[config.mk]
export PLATFORM = asap7
export DESIGN_NAME = exe_mem_pipe
export DESIGN_NICKNAME = d
export VERILOG_FILES = /design/src/rtl/exe_mem_pipe.sv
export SDC_FILE = /design/constraint.sdc
export NUM_CORES = 1
export LEC_CHECK = 0
export BUFFER_PORTS_ARGS = -buffer_cell BUFx2_ASAP7_75t_R
export CAP_MARGIN = 25
export CORE_UTILIZATION = 35
export CORNER = BC
export CTS_CLUSTER_SIZE = 12
export DETAILED_ROUTE_END_ITERATION = 12
export GPL_TIMING_DRIVEN = 0
export RECOVER_POWER = 100
export SLEW_MARGIN = 30
export SYNTH_ARGS = -nofsm -noshare
export SYNTH_HDL_FRONTEND = slang
export SYNTH_SLANG_ARGS = --single-unit
[constraint.sdc]
# times in ps, capacitances in fF
create_clock -name clk -period 539 [get_ports clk]
set_input_delay 107.8 -clock clk [delete_from_list [all_inputs] [get_ports clk]]
set_output_delay 107.8 -clock clk [all_outputs]
set_load 2 [all_outputs]
[src/rtl/exe_mem_pipe.sv]
// Execute-to-memory pipeline register with a two-slot skid buffer, bubble-gated
// write controls, synchronous flush and stall/retire performance counters.
module exe_mem_pipe #(
    parameter int DEPTH = 2,
    parameter int CNT_W = 16
) (
    input  logic             clk,
    input  logic             rst,
    input  logic             flush,
    input  logic             in_valid,
    output logic             in_ready,
    input  logic             wregin,
    input  logic             m2regin,
    input  logic             wmemin,
    input  logic [4:0]       RdRtin,
    input  logic [31:0]      aluresult,
    input  logic [31:0]      qb,
    output logic             out_valid,
    input  logic             out_ready,
    output logic             wregout,
    output logic             m2regout,
    output logic             wmemout,
    output logic [4:0]       RdRtout,
    output logic [31:0]      aluresultout,
    output logic [31:0]      qbout,
    output logic [CNT_W-1:0] stall_count,
    output logic [CNT_W-1:0] retire_count
);

    typedef struct packed {
        logic        wreg;
        logic        m2reg;
        logic        wmem;
        logic [4:0]  rd;
        logic [31:0] alu;
        logic [31:0] qb;
    } entry_t;

    if (DEPTH != 2) begin : g_depth_check
        $error("exe_mem_pipe: DEPTH must be 2 (head + skid)");
    end

    entry_t           in_entry;
    entry_t           head_q, head_d, skid_q, skid_d;
    logic             head_valid_q, head_valid_d;
    logic             skid_valid_q, skid_valid_d;
    logic [CNT_W-1:0] stall_q, stall_d;
    logic [CNT_W-1:0] retire_q, retire_d;
    logic             push, pop;

    assign in_entry = {wregin, m2regin, wmemin, RdRtin, aluresult, qb};
    assign in_ready = ~skid_valid_q;
    assign push     = in_valid & in_ready;
    assign pop      = head_valid_q & out_ready;

    // NOTE: every next-state signal gets its hold value first so no path leaves it unassigned (no latch).
    always_comb begin
        head_d       = head_q;
        skid_d       = skid_q;
        head_valid_d = head_valid_q;
        skid_valid_d = skid_valid_q;

        if (flush) begin
            head_valid_d = 1'b0;
            skid_valid_d = 1'b0;
        end else if (!head_valid_q) begin
            if (push) begin
                head_d       = in_entry;
                head_valid_d = 1'b1;
            end
        end else if (!skid_valid_q) begin
            if (push && pop) begin
                head_d = in_entry;
            end else if (push) begin
                skid_d       = in_entry;
                skid_valid_d = 1'b1;
            end else if (pop) begin
                head_valid_d = 1'b0;
            end
        end else if (pop) begin
            head_d       = skid_q;
            skid_valid_d = 1'b0;
        end
    end

    // Counters ignore flush: a retire coincident with flush still counts.
    always_comb begin
        stall_d  = stall_q;
        retire_d = retire_q;
        if (head_valid_q && !out_ready && (stall_q != '1)) begin
            stall_d = stall_q + 1'b1;
        end
        if (pop) begin
            retire_d = retire_q + 1'b1;
        end
    end

    // NOTE: payload registers are reset too, so stale-payload outputs read 0 after reset.
    always_ff @(posedge clk or posedge rst) begin
        if (rst) begin
            // NOTE: non-blocking assignments keep every register sampling pre-edge values.
            head_q       <= '0;
            skid_q       <= '0;
            head_valid_q <= 1'b0;
            skid_valid_q <= 1'b0;
            stall_q      <= '0;
            retire_q     <= '0;
        end else begin
            head_q       <= head_d;
            skid_q       <= skid_d;
            head_valid_q <= head_valid_d;
            skid_valid_q <= skid_valid_d;
            stall_q      <= stall_d;
            retire_q     <= retire_d;
        end
    end

    assign out_valid    = head_valid_q;
    assign wregout      = head_q.wreg  & head_valid_q;
    assign m2regout     = head_q.m2reg & head_valid_q;
    assign wmemout      = head_q.wmem  & head_valid_q;
    assign RdRtout      = head_q.rd;
    assign aluresultout = head_q.alu;
    assign qbout        = head_q.qb;
    assign stall_count  = stall_q;
    assign retire_count = retire_q;

endmodule
# Word level (Yosys, flattened, before mapping)

Cells that the tools add are included.

Register bits after elaboration: 178
Input bits: 77
Word-level logic and storage cells: 53

$add $sub $neg: 2
Eq/ne operators: 3
Multiplexer cells: 16
Bitwise logic cells: 8
Reductions and logical operators: 8

Operator list:

| operator                                              | count |
|---|---|
| two-way mux 72 bit                                    | 5 |
| adder 16 x 1 -> 16 bit, second input constant         | 2 |
| inequality test 16 bit, second input constant         | 1 |
| two-way mux 1 bit                                     | 11 |
| AND 1 bit                                             | 5 |
| AND reduction 5 bit                                   | 1 |
| AND reduction 4 bit                                   | 1 |
| nonzero test 2 bit                                    | 2 |
| logical AND 1 bit                                     | 3 |
| inequality test 3 x 1 -> 1 bit, second input constant | 1 |
| inequality test 3 x 2 -> 1 bit, second input constant | 1 |
| inverter 1 bit                                        | 3 |
| logical NOT 1 bit                                     | 1 |

# Longest topological paths before layout

Gate-level depths: netlist (run 1).

Depth in word-level cells: 7
Mapped depth: 7
Mapped depth without buffers: 4

# Worst setup path after synthesis (run 1)

No wires, ideal clock.

Path type: in2reg
Start point: in out_ready
End point: reg skid_q[0] (netlist bit)
Library setup time: 5.2 ps
Arrival time: 233.9 ps
Required time: 533.8 ps
Path slack: 299.9 ps
Cell stages on the path: 6
Buffers on the path: 3
Cells stage by stage: OR2x2 OR3x1 BUFx2 BUFx2 BUFx3 OA21x2

Word-level cells in the longest chain between the ends: 4

Ends and longest elaborated chain:

| what                          | RTL line | RTL |
|---|---|---|
| start, declared               | 19       | `input logic out_ready,` |
| AND 1 bit                     | 54       | `assign pop = head_valid_q & out_ready;` |
| logical AND 1 bit             | 72       | `if (push && pop) begin` |
| inverter 1 bit (no line)      | n/a      |  |
| AND reduction 5 bit (no line) | n/a      |  |
| end signal, assigned          | 110      | `skid_q <= skid_d;` |
| end, declared                 | 44       | `entry_t head_q, head_d, skid_q, skid_d;` |

No other way between the ends.
A chain may end at the register's enable or synchronous reset.

# Worst setup path after layout (run 1)

Start point: reg head_valid_q (netlist: out_valid)
End point: out out_valid

RTL lines:

| what                   | RTL line | RTL |
|---|---|---|
| start, declared        | 45       | `logic head_valid_q, head_valid_d;` |
| start signal, assigned | 111      | `head_valid_q <= head_valid_d;` |
| end, declared          | 18       | `output logic out_valid,` |

No word-level cell between the ends.

==> results of run 1 <==
cells in the mapped netlist, types with 9 or more instances:
cell         count
OA21x2          76
XNOR2x2         20
INVx1          108
BUFx2          107
DFFASRHQNx1    178
OR4x1           10
BUFx3            9
AOI21x1         75
OR3x1            9
NOR2x1          14
NAND2x1        146
OA211x2         73
worst paths after layout:
path	startpoint	end	slack, ps	depth (start not counted)
worst max-delay path	out_valid	out_valid	257	3
worst min-delay path	aluresultout[18]	aluresultout[18]	39	1
worst max register to register	out_valid	aluresultout[5]	298	6
worst min register to register	aluresultout[18]	aluresultout[18]	39	1
max in group asynchronous	rst	skid_q[49]	309	4
min in group asynchronous	rst	qbout[21]	55	2
power groups by stage:
stage | registers [mW] | logic [mW] | clock network (mW)
after floorplan | 0.744 | 0.364 | 0
after global placement | 0.759 | 0.485 | 0
after detailed placement | 0.747 | 0.493 | 0
after CTS | 0.736 | 0.495 | 0.455
after global routing | 0.745 | 0.511 | 0.468
final | 0.736 | 0.485 | 0.445
layout make-up:
| type | count | area (um2) |
|---|---|---|
| Buffer | 118 | 8.65 |
| Clock buffer | 21 | 4.30 |
| Clock inverter | 11 | 1.49 |
| Fill cell | 1871 | 201 |
| Inverter | 108 | 4.72 |
| Multi-Input combinational cell | 456 | 47.7 |
| Sequential cell | 178 | 67.5 |
| Tap cell | 140 | 4.08 |
| Tie cell | 178 | 7.79 |
| Timing Repair Buffer | 187 | 13.6 |
layer usage:
metal / part of all wire / global-route usage
M7: 0 / 0
M6: 0 / 0
M5: 0.040 / 0.0271
M4: 0.071 / 0.0242
M3: 0.48 / 0.153
M2: 0.41 / 0.184
cell families (layout without fill, tap and decap cells):
group	after synthesis	in the layout	share of synthesized area
AO/OA/AOI/OAI	231	231	0.201
XOR/XNOR	23	23	0.0290
buffers and inverters	226	445	0.106
flip-flops	178	178	0.524
other	1	178	0.000340
AND/OR/NAND/NOR	202	202	0.140
through the flow:
step           hold slack, ps  cell area, um2
3_3_place_gp             39.2             154
3_5_place_dp             39.2             156
6_report                 39.2             160
2_1_floorplan            38.0             137
5_1_grt                  40.5             160
4_1_cts                  39.4             161
registers in the layout (all words and copies together) (netlist names), 3 cells and up:
register,cells
skid_q,72
aluresultout,32
qbout,32
retire_count,16
stall_count,16
RdRtout,5
head_q,3
worst max-delay path: cells and delay by family (launching register included):
kind                   cells  cell delay (ps)
buffers and inverters      3               67
DFF                        1               42
==> results.md, run 1 <==
Logic synthesis:
- The distinct cell type count of the synthesized netlist is 26.
- The cell area after synthesis is 129 um2.
- The cell taking the most area after synthesis is DFFASRHQNx1.
- In this run, synthesis produced a sequential element count of 178.
- A synthesized cell averages 0.150 um2.
- Of all flip-flops after synthesis, the portion carrying an async set or reset was 1.00.
- Of the post-synthesis cell area, the dominant cell type holds 0.524.
- The warning count from the yosys run is 1.
- After synthesis, the cell types taking the most area are DFFASRHQNx1, NAND2x1, AOI21x1, OA211x2, BUFx2.
- In the synthesized netlist the dominant register cell turns out to be DFFASRHQNx1.
- The share of synthesized area occupied by flip-flops and latches is 0.524.
- Synthesis produced a netlist whose cell count is 861.

Power:
- The power density normalized to cell area is 10400 mW/mm2.
- Of the total power, the share spent switching nets is 0.317.
- Of the total power, combinational logic draws 0.291.
- Of the total power, the clock network draws 0.267.
- In this run the power spent charging and discharging nets is 528 uW.
- The analysis attributes to cell leakage a power of 81.3 nW.
- IR analysis of the VDD net gives a maximum drop of 3380 uV.
- The total internal power is 1.14 mW.
- Of the total power, registers draw 0.442.
- The post-route total power is 1.67 mW.

Detailed routing:
- The routed design uses 202 um of M4 wire.
- The wire length per cell after detailed routing is 2.05 um.
- The M2 wire length is 1160 um.
- The first TritonRoute pass finished after 3 iterations.
- The remaining routing DRC violations is 0.
- In the detailed route, the total length drawn on M3 is 1390 um.
- The vias after detailed routing is 8849.
- The remaining antenna violation count is 0.
- The detailed router's first-iteration violation count is 170.
- The via count normalized by instance count is 6.33.
- The final wirelength is 2860 um.

Clocking:
- The library cell used as clock root buffer is BUFx4.
- The number of H-tree levels is 4.
- In this run, CTS created clock tree buffers numbering 17.
- The number of hold buffers added after CTS was 0.
- The post-cts repair resize count is 0.
- The deepest clock path buffer count is 2.
- The total setup buffers inserted after CTS is 0.
- The clock sink count is 178.
- The clock tree from TritonCTS is done.
- The clock reaches the later pin of the worst-skew pair after 65 ps.
- After clock tree synthesis, the clock-pin slew on the worst setup and hold paths is 14 ps.

STA:
- The worst clock skew on the final layout is 4.20 ps.
- The measured slew at the worst slew-check pin is 140 ps.
- The number of max-slew violations in the final report is 0.
- The number of hold-slack violations in the final timing report was 0.
- The clock period minus worst slack is 282 ps.
- Setup repair after global routing left no endpoint under its margin.
- In the finished design, the share of the clock period the worst path needs comes to 0.524.
- The maximum clock frequency is 3.54 GHz.
- Measured against its own limit, the worst slew margin works out to 0.562.
- The final-layout setup total negative slack is 0 ps.
- Once routing completed, OpenROAD measured the worst setup slack at 257 ps.
- The final-report setup violation count is 0.

Outcome:
- The flow ran to the end, and the final reports show no timing, DRC or antenna violations.

Min path:
- The worst hold-check path type is register to register.

Global route:
- The total congestion overflow after global routing is 0.
- The first global-routing pass estimated 4470 um of wire.
- The largest net degree at the start of global routing is 41.
- The via count of the first global-routing pass was 8368.
- The total global routing track utilization is 0.0789.

Worst setup path:
- The endpoint kind of the worst setup timing path is a primary output.
- Along the worst path, the maximum fanout reaches 10.
- Data arrives at the worst endpoint at 175 ps.
- The setup path with the least slack is of type register to primary output.
- STA puts the critical path data required time at 431 ps.
- The worst setup path is launched from a register.
- Walking the worst path, the cells encountered are BUFx2, INVx1, BUFx2.
- For this design, the slowest cell found on the critical path is DFFASRHQNx1.
- The maximum cell stage delay along the critical path is 42 ps.
- Among the stages of the critical path, the cell type that occurs most often is BUFx2.

Floorplanning:
- The die covers 449 um2.
- The floorplan die width is 21.2 um.
- In this run the standard cell core region covers 361 um2.
- The floorplan step set the die height to 21.2 um.
- The total number of placement rows is 70.
- The I/O pin count is 183.
- The starting density of the core is 0.357.

Finish:
- For this run, the number of standard cells in the final layout without fillers is 1397.
- Of the cells placed in the final design, the portion with a size suffix greater than 1 is 0.407.
- The final core area utilization is 0.442.
- The net count of the finished layout is 1321.
- Leaving out fill and tap cells, the most frequent cell in the layout is BUFx2.
- The area growth from synthesis to layout is 24.1%.
- The diode insertion count for antenna repair is 0.
- In the layout the commonest cells are BUFx2, DFFASRHQNx1, TIEHIx1.

Place:
- The wire-length estimate of the detail-placed layout is 2090 um.
- The post-placement worst setup slack is 244 ps.
- The post-placement cell count is 1365.
- The congestion estimate from routability-driven global placement came to 0.536.
- During placement, the flow inserted port buffers numbering 182.

Run:
- The tool flagged a number of max-cap violations equal to 0.
No activity file was read; power rests on OpenSTA's default activity.
==> inputs of run 2 (changes only) <==
==> constraint.sdc (replaced) <==
# times in ps, capacitances in fF
create_clock -name clk -period 230 [get_ports clk]
set_input_delay 46 -clock clk [delete_from_list [all_inputs] [get_ports clk]]
set_output_delay 46 -clock clk [all_outputs]
set_load 2 [all_outputs]
==> results.md, run 2 (synthesized netlist as in run 1, its figures left out) <==
Finish:
- The flip-flop count of the largest register, all copies and words added is 72 (unchanged).
- The area taken by flip-flops and latches is 67.5 um2 (unchanged).
- The post-synthesis to final-layout area growth is 28.5%.
- The share of cells above drive strength 1 is 0.440 (+0.0330).
- The commonest non-fill, non-tap cell in the layout is BUFx2.
- The combined area of the multi-input logic cells is 47.7 um2 (unchanged).
- The diode insertion count for antenna repair was 0 (unchanged).
- Leaving out fill and tap cells, the most frequent cells in the layout are BUFx2, DFFASRHQNx1, TIEHIx1.
- The post-route cell area is 166 um2 (+3.6%).
- The final net count is 1395 (+5.6%).
- skid_q holds more flip-flops than any other register.
- The count of fill cells added during filler insertion was 1918 (+2.5%).

STA:
- The final-report setup violation count is 0 (unchanged).
- The part of the cycle the worst path needs is 0.960.
- The maximum clock frequency is 4.53 GHz.
- The measured slew at the worst slew-check pin is 319 ps (+179 ps).
- Setup repair after global routing left no endpoint under its margin.
- The worst-case headroom to the max-slew limit came to 0.00216 (-0.560).
- The number of hold-slack violations in the final timing report is 0 (unchanged).
- The worst clock skew on the final layout was 3.71 ps (-0.487 ps).
- The number of max-slew violations in the final report is 0 (unchanged).
- Counting I/O delays and the setup requirement, the final critical path takes 221 ps.

Clocking:
- The clock buffer count from CTS is 17 (unchanged).
- The clock sink count is 178 (unchanged).
- CTS placed an instance of BUFx4 at the clock tree root.
- The post-CTS clock slew at the launch and capture registers of the worst setup and hold paths is 12 ps (-2 ps).
- The deepest clock path buffer count was 2 (unchanged).
- The number of H-tree levels is 4 (unchanged).
- The source-to-sink clock delay at the later pin of the worst-skew pair is 64 ps (about the same).
- The clock tree from TritonCTS is done.

Detailed routing:
- The via count normalized by instance count is 6.22 (-1.8%).
- The amount of wire on M3 after detailed routing is 1380 um (-0.29%).
- The iteration count of the initial detailed-routing pass is 3 (unchanged).
- The final wirelength is 2930 um (+2.5%).
- The remaining routing DRC violations is 0 (unchanged).
- The M2 wire length is 1220 um (+4.9%).
- The remaining antenna violation count is 0 (unchanged).
- The M4 routed wirelength is 221 um (+9.4%).
- The wire length per cell after detailed routing is 1.99 um (-2.7%).
- The detailed router's first-iteration violation count came to 216 (+27%).
- The vias after detailed routing is 9149 (+3.4%).

Global route:
- The routing usage on M4 is 0.0244 (+0.000258).
- The global-route track usage on M3 is 0.156 (+0.00258).
- The largest net degree at the start of global routing came to 74 (+80%).
- The via count of the first global-routing pass is 8837 (+5.6%).
- M2 is the most crowded layer.
- The total global routing track utilization is 0.0813 (+0.00241).
- The total congestion overflow after global routing was 0 (unchanged).
- The first-pass GRT wire length is 4650 um (+4.1%).
- The M2 routing resource usage after global routing is 0.193 (+0.00934).

Floorplanning:
- The starting density of the core is 0.357 (unchanged).
- The die area was 449 um2 (unchanged).
- The total number of placement rows is 70 (unchanged).
- The area of the placeable core came to 361 um2 (unchanged).
- The die extent in y is 21.2 um (unchanged).
- The I/O pin count was 183 (unchanged).
- The floorplan die width is 21.2 um (unchanged).

Power:
- The post-route total power is 3.93 mW (+140%).
- The power density normalized to cell area was 23700 mW/mm2 (+130%).
- The leakage component of the power is 85.8 nW (+5.5%).
- The worst supply voltage drop on vdd is 6530 uV (+93%).

Worst setup path:
- The sort of element at the start of the critical path is an input port.
- The largest fanout on the critical path is 61 (+51).
- The endpoint kind of the worst setup timing path is an asynchronous set/reset pin.
- The critical path required time came to 309 ps (-122 ps).
- The startpoint-to-endpoint class of the critical path is input port to asynchronous set/reset pin.
- The worst path arrival time is 300 ps (+125 ps).

Run:
- The count of max-cap constraint violations is 1 (+1).

Place:
- The detailed placement HPWL is 2070 um (-1.2%).
- The final weighted congestion of routability-driven global placement is 0.536 (about the same).
- The area of placed instances was 155 um2 (-0.59%).
- The number of buffers inserted by port buffering is 182 (unchanged).

Outcome:
- The run finished, with violations left.
- The checks that failed: max-capacitance violations.

Min path:
- The worst hold-check path type is input port to register.
-- run 2: changes by cell type in the layout (fill, tap and decap cells not counted), sizes merged --
cell / before / now
CKINVDC: 2 / 0
INV: 117 / 114
BUF: 326 / 405
-- run 2: path summary, 6_finish.rpt --
kind / from / to / slack (ps) / cells past startpoint
worst min-delay path: in_valid / out_valid / 6 / 3
worst max register to register: retire_count[4] / retire_count[14] / 10 / 5
min in group asynchronous: rst / aluresultout[25] / 79 / 4
worst min register to register: aluresultout[30] / aluresultout[30] / 39 / 1
worst max-delay path: rst / skid_q[18] / 9 / 5
max in group clk: retire_count[4] / retire_count[14] / 10 / 5
-- run 2: stage by stage --
stage / setup slack [ps] / TNS [ps] / utilization / instances / hold WS, ps
floorplan: 21.1 / 0 / - / 1038 / 38.0
global placement: -60.2 / -8546 / 0.426 / 1360 / 39.1
detailed placement: -6.45 / -367 / 0.428 / 1362 / 39.3
CTS: 6.28 / 0 / 0.458 / 1470 / 0.419
global route: 0.685 / 0 / 0.458 / 1471 / 2.02
finish: 9.13 / 0 / 0.458 / 1471 / 6.06
-- run 2: critical path, stage by stage --
cell and delay, ps:
BUFx2 11, BUFx2 12, BUFx2 13, INVx1 117
BUFx16f 45
-- run 2: report_power, final --
group	switching [mW]	total [mW]	internal, mW
Clock	0.442	1.02	0.582
Combinational	0.526	1.17	0.647
Sequential	0.239	1.73	1.49
Total	1.21	3.93	2.72
-- run 2: layout make-up --
| type | instances | share of cell area |
|---|---|---|
| Timing Repair Buffer | 261 | 0.118 |
| Tap cell | 140 | 0.0247 |
| Tie cell | 178 | 0.0470 |
| Clock inverter | 6 | 0.00308 |
| Buffer | 118 | 0.0539 |
| Multi-Input combinational cell | 456 | 0.288 |
| Clock buffer | 26 | 0.0290 |
| Inverter | 108 | 0.0285 |
| Sequential cell | 178 | 0.408 |
-- run 2: timing repair --
item | CTS | global route
setup buffers | 1 | 0
setup endpoints to repair | 70 | 9
pin swaps | 1 | 0
hold buffers | 75 | 1
endpoints found under the hold margin | 117 | 2
resized for setup | 0 | 3
-- run 2: routing by layer --
metal,share of wire,vias to the layer above
M4,0.075,105
M7,0,-
M6,0,0
M2,0.41,5135
M1,-,3466
M3,0.47,443
M5,0.039,0
==> inputs of run 3 (changes only) <==
--- a/config.mk
+++ b/config.mk
@@ -5,6 +5,7 @@
 export SDC_FILE = /design/constraint.sdc
 export NUM_CORES = 1
 export LEC_CHECK = 0
+export ABC_CLOCK_PERIOD_IN_PS = 230
 export BUFFER_PORTS_ARGS = -buffer_cell BUFx2_ASAP7_75t_R
 export CAP_MARGIN = 25
 export CORE_UTILIZATION = 35
@@ -13,6 +14,7 @@
 export DETAILED_ROUTE_END_ITERATION = 12
 export GPL_TIMING_DRIVEN = 0
 export RECOVER_POWER = 100
+export SETUP_SLACK_MARGIN = 15.0
 export SLEW_MARGIN = 30
 export SYNTH_ARGS = -nofsm -noshare
 export SYNTH_HDL_FRONTEND = slang
==> constraint.sdc (replaced) <==
# times in ps, capacitances in fF
create_clock -name clk -period 230 [get_ports clk]
set_input_delay 0 -clock clk [delete_from_list [all_inputs] [get_ports clk]]
set_output_delay 0 -clock clk [all_outputs]
set_load 2 [all_outputs]
==> results.md, run 3 (synthesized netlist as in run 1, its figures left out) <==
Detailed routing:
- The final wirelength is 3240 um (+11%).
- The M4 routed wirelength was 245 um (+11%).
- The amount of wire on M3 after detailed routing was 1600 um (+16%).
- The detailed router's first-iteration violation count is 220 (+1.9%).
- The remaining routing DRC violations is 0 (unchanged).
- The remaining antenna violation count is 0 (unchanged).
- The iteration count of the initial detailed-routing pass is 3 (unchanged).
- Signal routing reaches up to M5.
- The via count normalized by instance count was 6.01 (-3.4%).
- The vias after detailed routing is 10721 (+17%).
- The M2 wire length came to 1280 um (+5.5%).
- The wire length per cell after detailed routing is 1.82 um (-8.9%).

Power:
- The power density normalized to cell area is 21600 mW/mm2 (-8.9%).
- The leakage component of the power came to 99.9 nW (+16%).
- The worst supply voltage drop on vdd came to 6580 uV (+0.76%).

STA:
- The final-layout setup total negative slack was 0 ps (unchanged).
- The maximum clock frequency was 4.64 GHz (+2.6%).
- The worst-case headroom to the max-slew limit is 0.0652 (+0.0631).
- The measured slew at the worst slew-check pin is 299 ps (-20.2 ps).
- The clock period minus worst slack is 215 ps (-5.51 ps).
- The part of the cycle the worst path needs was 0.936 (-0.0240).
- The worst clock skew on the final layout is 3.64 ps (-0.0649 ps).
- The number of max-slew violations in the final report is 0 (unchanged).
- Setup repair after global routing could not meet its margin everywhere.
- The final-report setup violation count is 0 (unchanged).
- The number of hold-slack violations in the final timing report is 0 (unchanged).

Finish:
- The flip-flop count of the largest register, all copies and words added came to 72 (unchanged).
- The final cell count without fillers is 1784 (+21%).
- The final core area utilization is 0.521 (+0.0628).
- The post-synthesis to final-layout area growth is 46.2%.
- The commonest non-fill, non-tap cell in the layout is BUFx2.
- The final net count is 1708 (+22%).
- The share of cells above drive strength 1 came to 0.547 (+0.107).
- The count of fill cells added during filler insertion is 1880 (-2.0%).
- The top cell types in the final layout, fill and taps aside, are BUFx2, DFFASRHQNx1, TIEHIx1.
- The combined area of the multi-input logic cells is 47.7 um2 (unchanged).
- The area taken by flip-flops and latches is 67.5 um2 (unchanged).
- The diode insertion count for antenna repair is 0 (unchanged).
- The largest register by flop count is skid_q.

Place:
- The detailed placement HPWL was 2070 um (unchanged).
- The post-placement cell count came to 1362 (unchanged).
- The number of buffers inserted by port buffering is 182 (unchanged).
- The final weighted congestion of routability-driven global placement is 0.536 (unchanged).

Worst setup path:
- The startpoint-to-endpoint class of the critical path is register to register.
- The worst path arrival time came to 264 ps (-36 ps).
- The largest fanout on the critical path is 10 (-84%).
- The endpoint kind of the worst setup timing path is a register.
- The worst setup path is launched from a register.
- The critical path required time is 278 ps (-31 ps).

Global route:
- The via count of the first global-routing pass was 9807 (+11%).
- The total congestion overflow after global routing is 0 (unchanged).
- The total global routing track utilization came to 0.0859 (+0.00456).
- The largest net degree at the start of global routing is 74 (unchanged).
- The first-pass GRT wire length came to 4970 um (+6.7%).

Clocking:
- The source-to-sink clock delay at the later pin of the worst-skew pair is 64 ps (about the same).
- The number of H-tree levels was 4 (unchanged).
- The deepest clock path buffer count is 2 (unchanged).
- The clock sink count is 178 (unchanged).
- The library cell used as clock root buffer is BUFx4.
- The post-CTS clock slew at the launch and capture registers of the worst setup and hold paths was 13 ps (about the same).
- The clock buffer count from CTS came to 17 (unchanged).
- The clock tree from TritonCTS is done.

Floorplanning:
- The area of the placeable core came to 361 um2 (unchanged).
- The total number of placement rows was 70 (unchanged).
- The I/O pin count is 183 (unchanged).
- The die extent in y came to 21.2 um (unchanged).
- The floorplan die width is 21.2 um (unchanged).
- The starting density of the core is 0.357 (unchanged).
- The die area is 449 um2 (unchanged).

Outcome:
- The run finished with clean final reports.

Min path:
- In this run the worst hold path is classified as input port to register.

Run:
- The count of max-cap constraint violations is 0 (-1).
[run 3: changes by cell type in the layout (fill, tap and decap cells not counted)]
cell | before | now
BUFx4 | 1 | 2
BUFx16f | 2 | 0
BUFx4f | 0 | 5
BUFx3 | 12 | 20
BUFx2 | 364 | 665
[run 3: final cells by class]
| class | count | share of cell area |
|---|---|---|
| repair buffers | 574 | 0.223 |
| clock inverters | 6 | 0.00271 |
| inverters | 108 | 0.0251 |
| tie cells | 178 | 0.0414 |
| clock buffers | 26 | 0.0255 |
| plain buffers | 118 | 0.0489 |
| well taps | 140 | 0.0217 |
| flip-flops and latches | 178 | 0.358 |
| multi-input cells | 456 | 0.253 |
[run 3: worst max-delay path: stages (launching register included)]
cell,delay [ps]
DFFASRHQNx1,50
NAND2x1,22
OR3x1,15
BUFx2,23
BUFx2,33
BUFx2,30
OA21x2,21
[run 3: power by group]
group	leakage [nW]	total (mW)	internal, mW	switching (mW)
registers	22.0	1.73	1.49	0.233
clock network	4.81	1.03	0.582	0.444
logic	73.1	1.32	0.746	0.571
[run 3: worst paths after layout]
kind / to / slack (ps) / cells after the start / start
min in group asynchronous: aluresultout[25] / 33 / 7 / rst
worst min register to register: aluresultout[18] / 39 / 1 / aluresultout[18]
max in group asynchronous: out_valid / 108 / 7 / rst
worst max-delay path: skid_q[7] / 15 / 6 / skid_valid_q
worst min-delay path: out_valid / 6 / 7 / in_valid
worst max register to register: skid_q[7] / 15 / 6 / skid_valid_q
[run 3: per-stage QoR]
| step | power, mW | setup slack, ps | hold slack (ps) | area [um2] |
|---|---|---|---|---|
| 6_report | 4.07 | 14.6 | 6.45 | 188 |
| 3_3_place_gp | 2.90 | -14.2 | 11.9 | 154 |
| 2_1_floorplan | 2.58 | 34.2 | -5.97 | 137 |
| 5_1_grt | 4.21 | 6.16 | 1.93 | 188 |
| 3_5_place_dp | 2.90 | -6.45 | 11.9 | 155 |
| 4_1_cts | 4.05 | 14.3 | -35.2 | 181 |
[run 3: repair_timing]
action,CTS,global route
endpoints found under the hold margin,340,80
pin swaps,2,4
setup buffers,7,3
endpoints found under the setup margin,135,130
hold buffers,281,98
cloned,1,0
gates resized for setup,12,13
[run 3: per-layer routing]
layer	vias to the layer above	GRT usage
M3	574	0.173
M4	114	0.0229
M7	-	0
M5	0	0.0253
M1	4091	-
M2	5942	0.199
M6	0	0
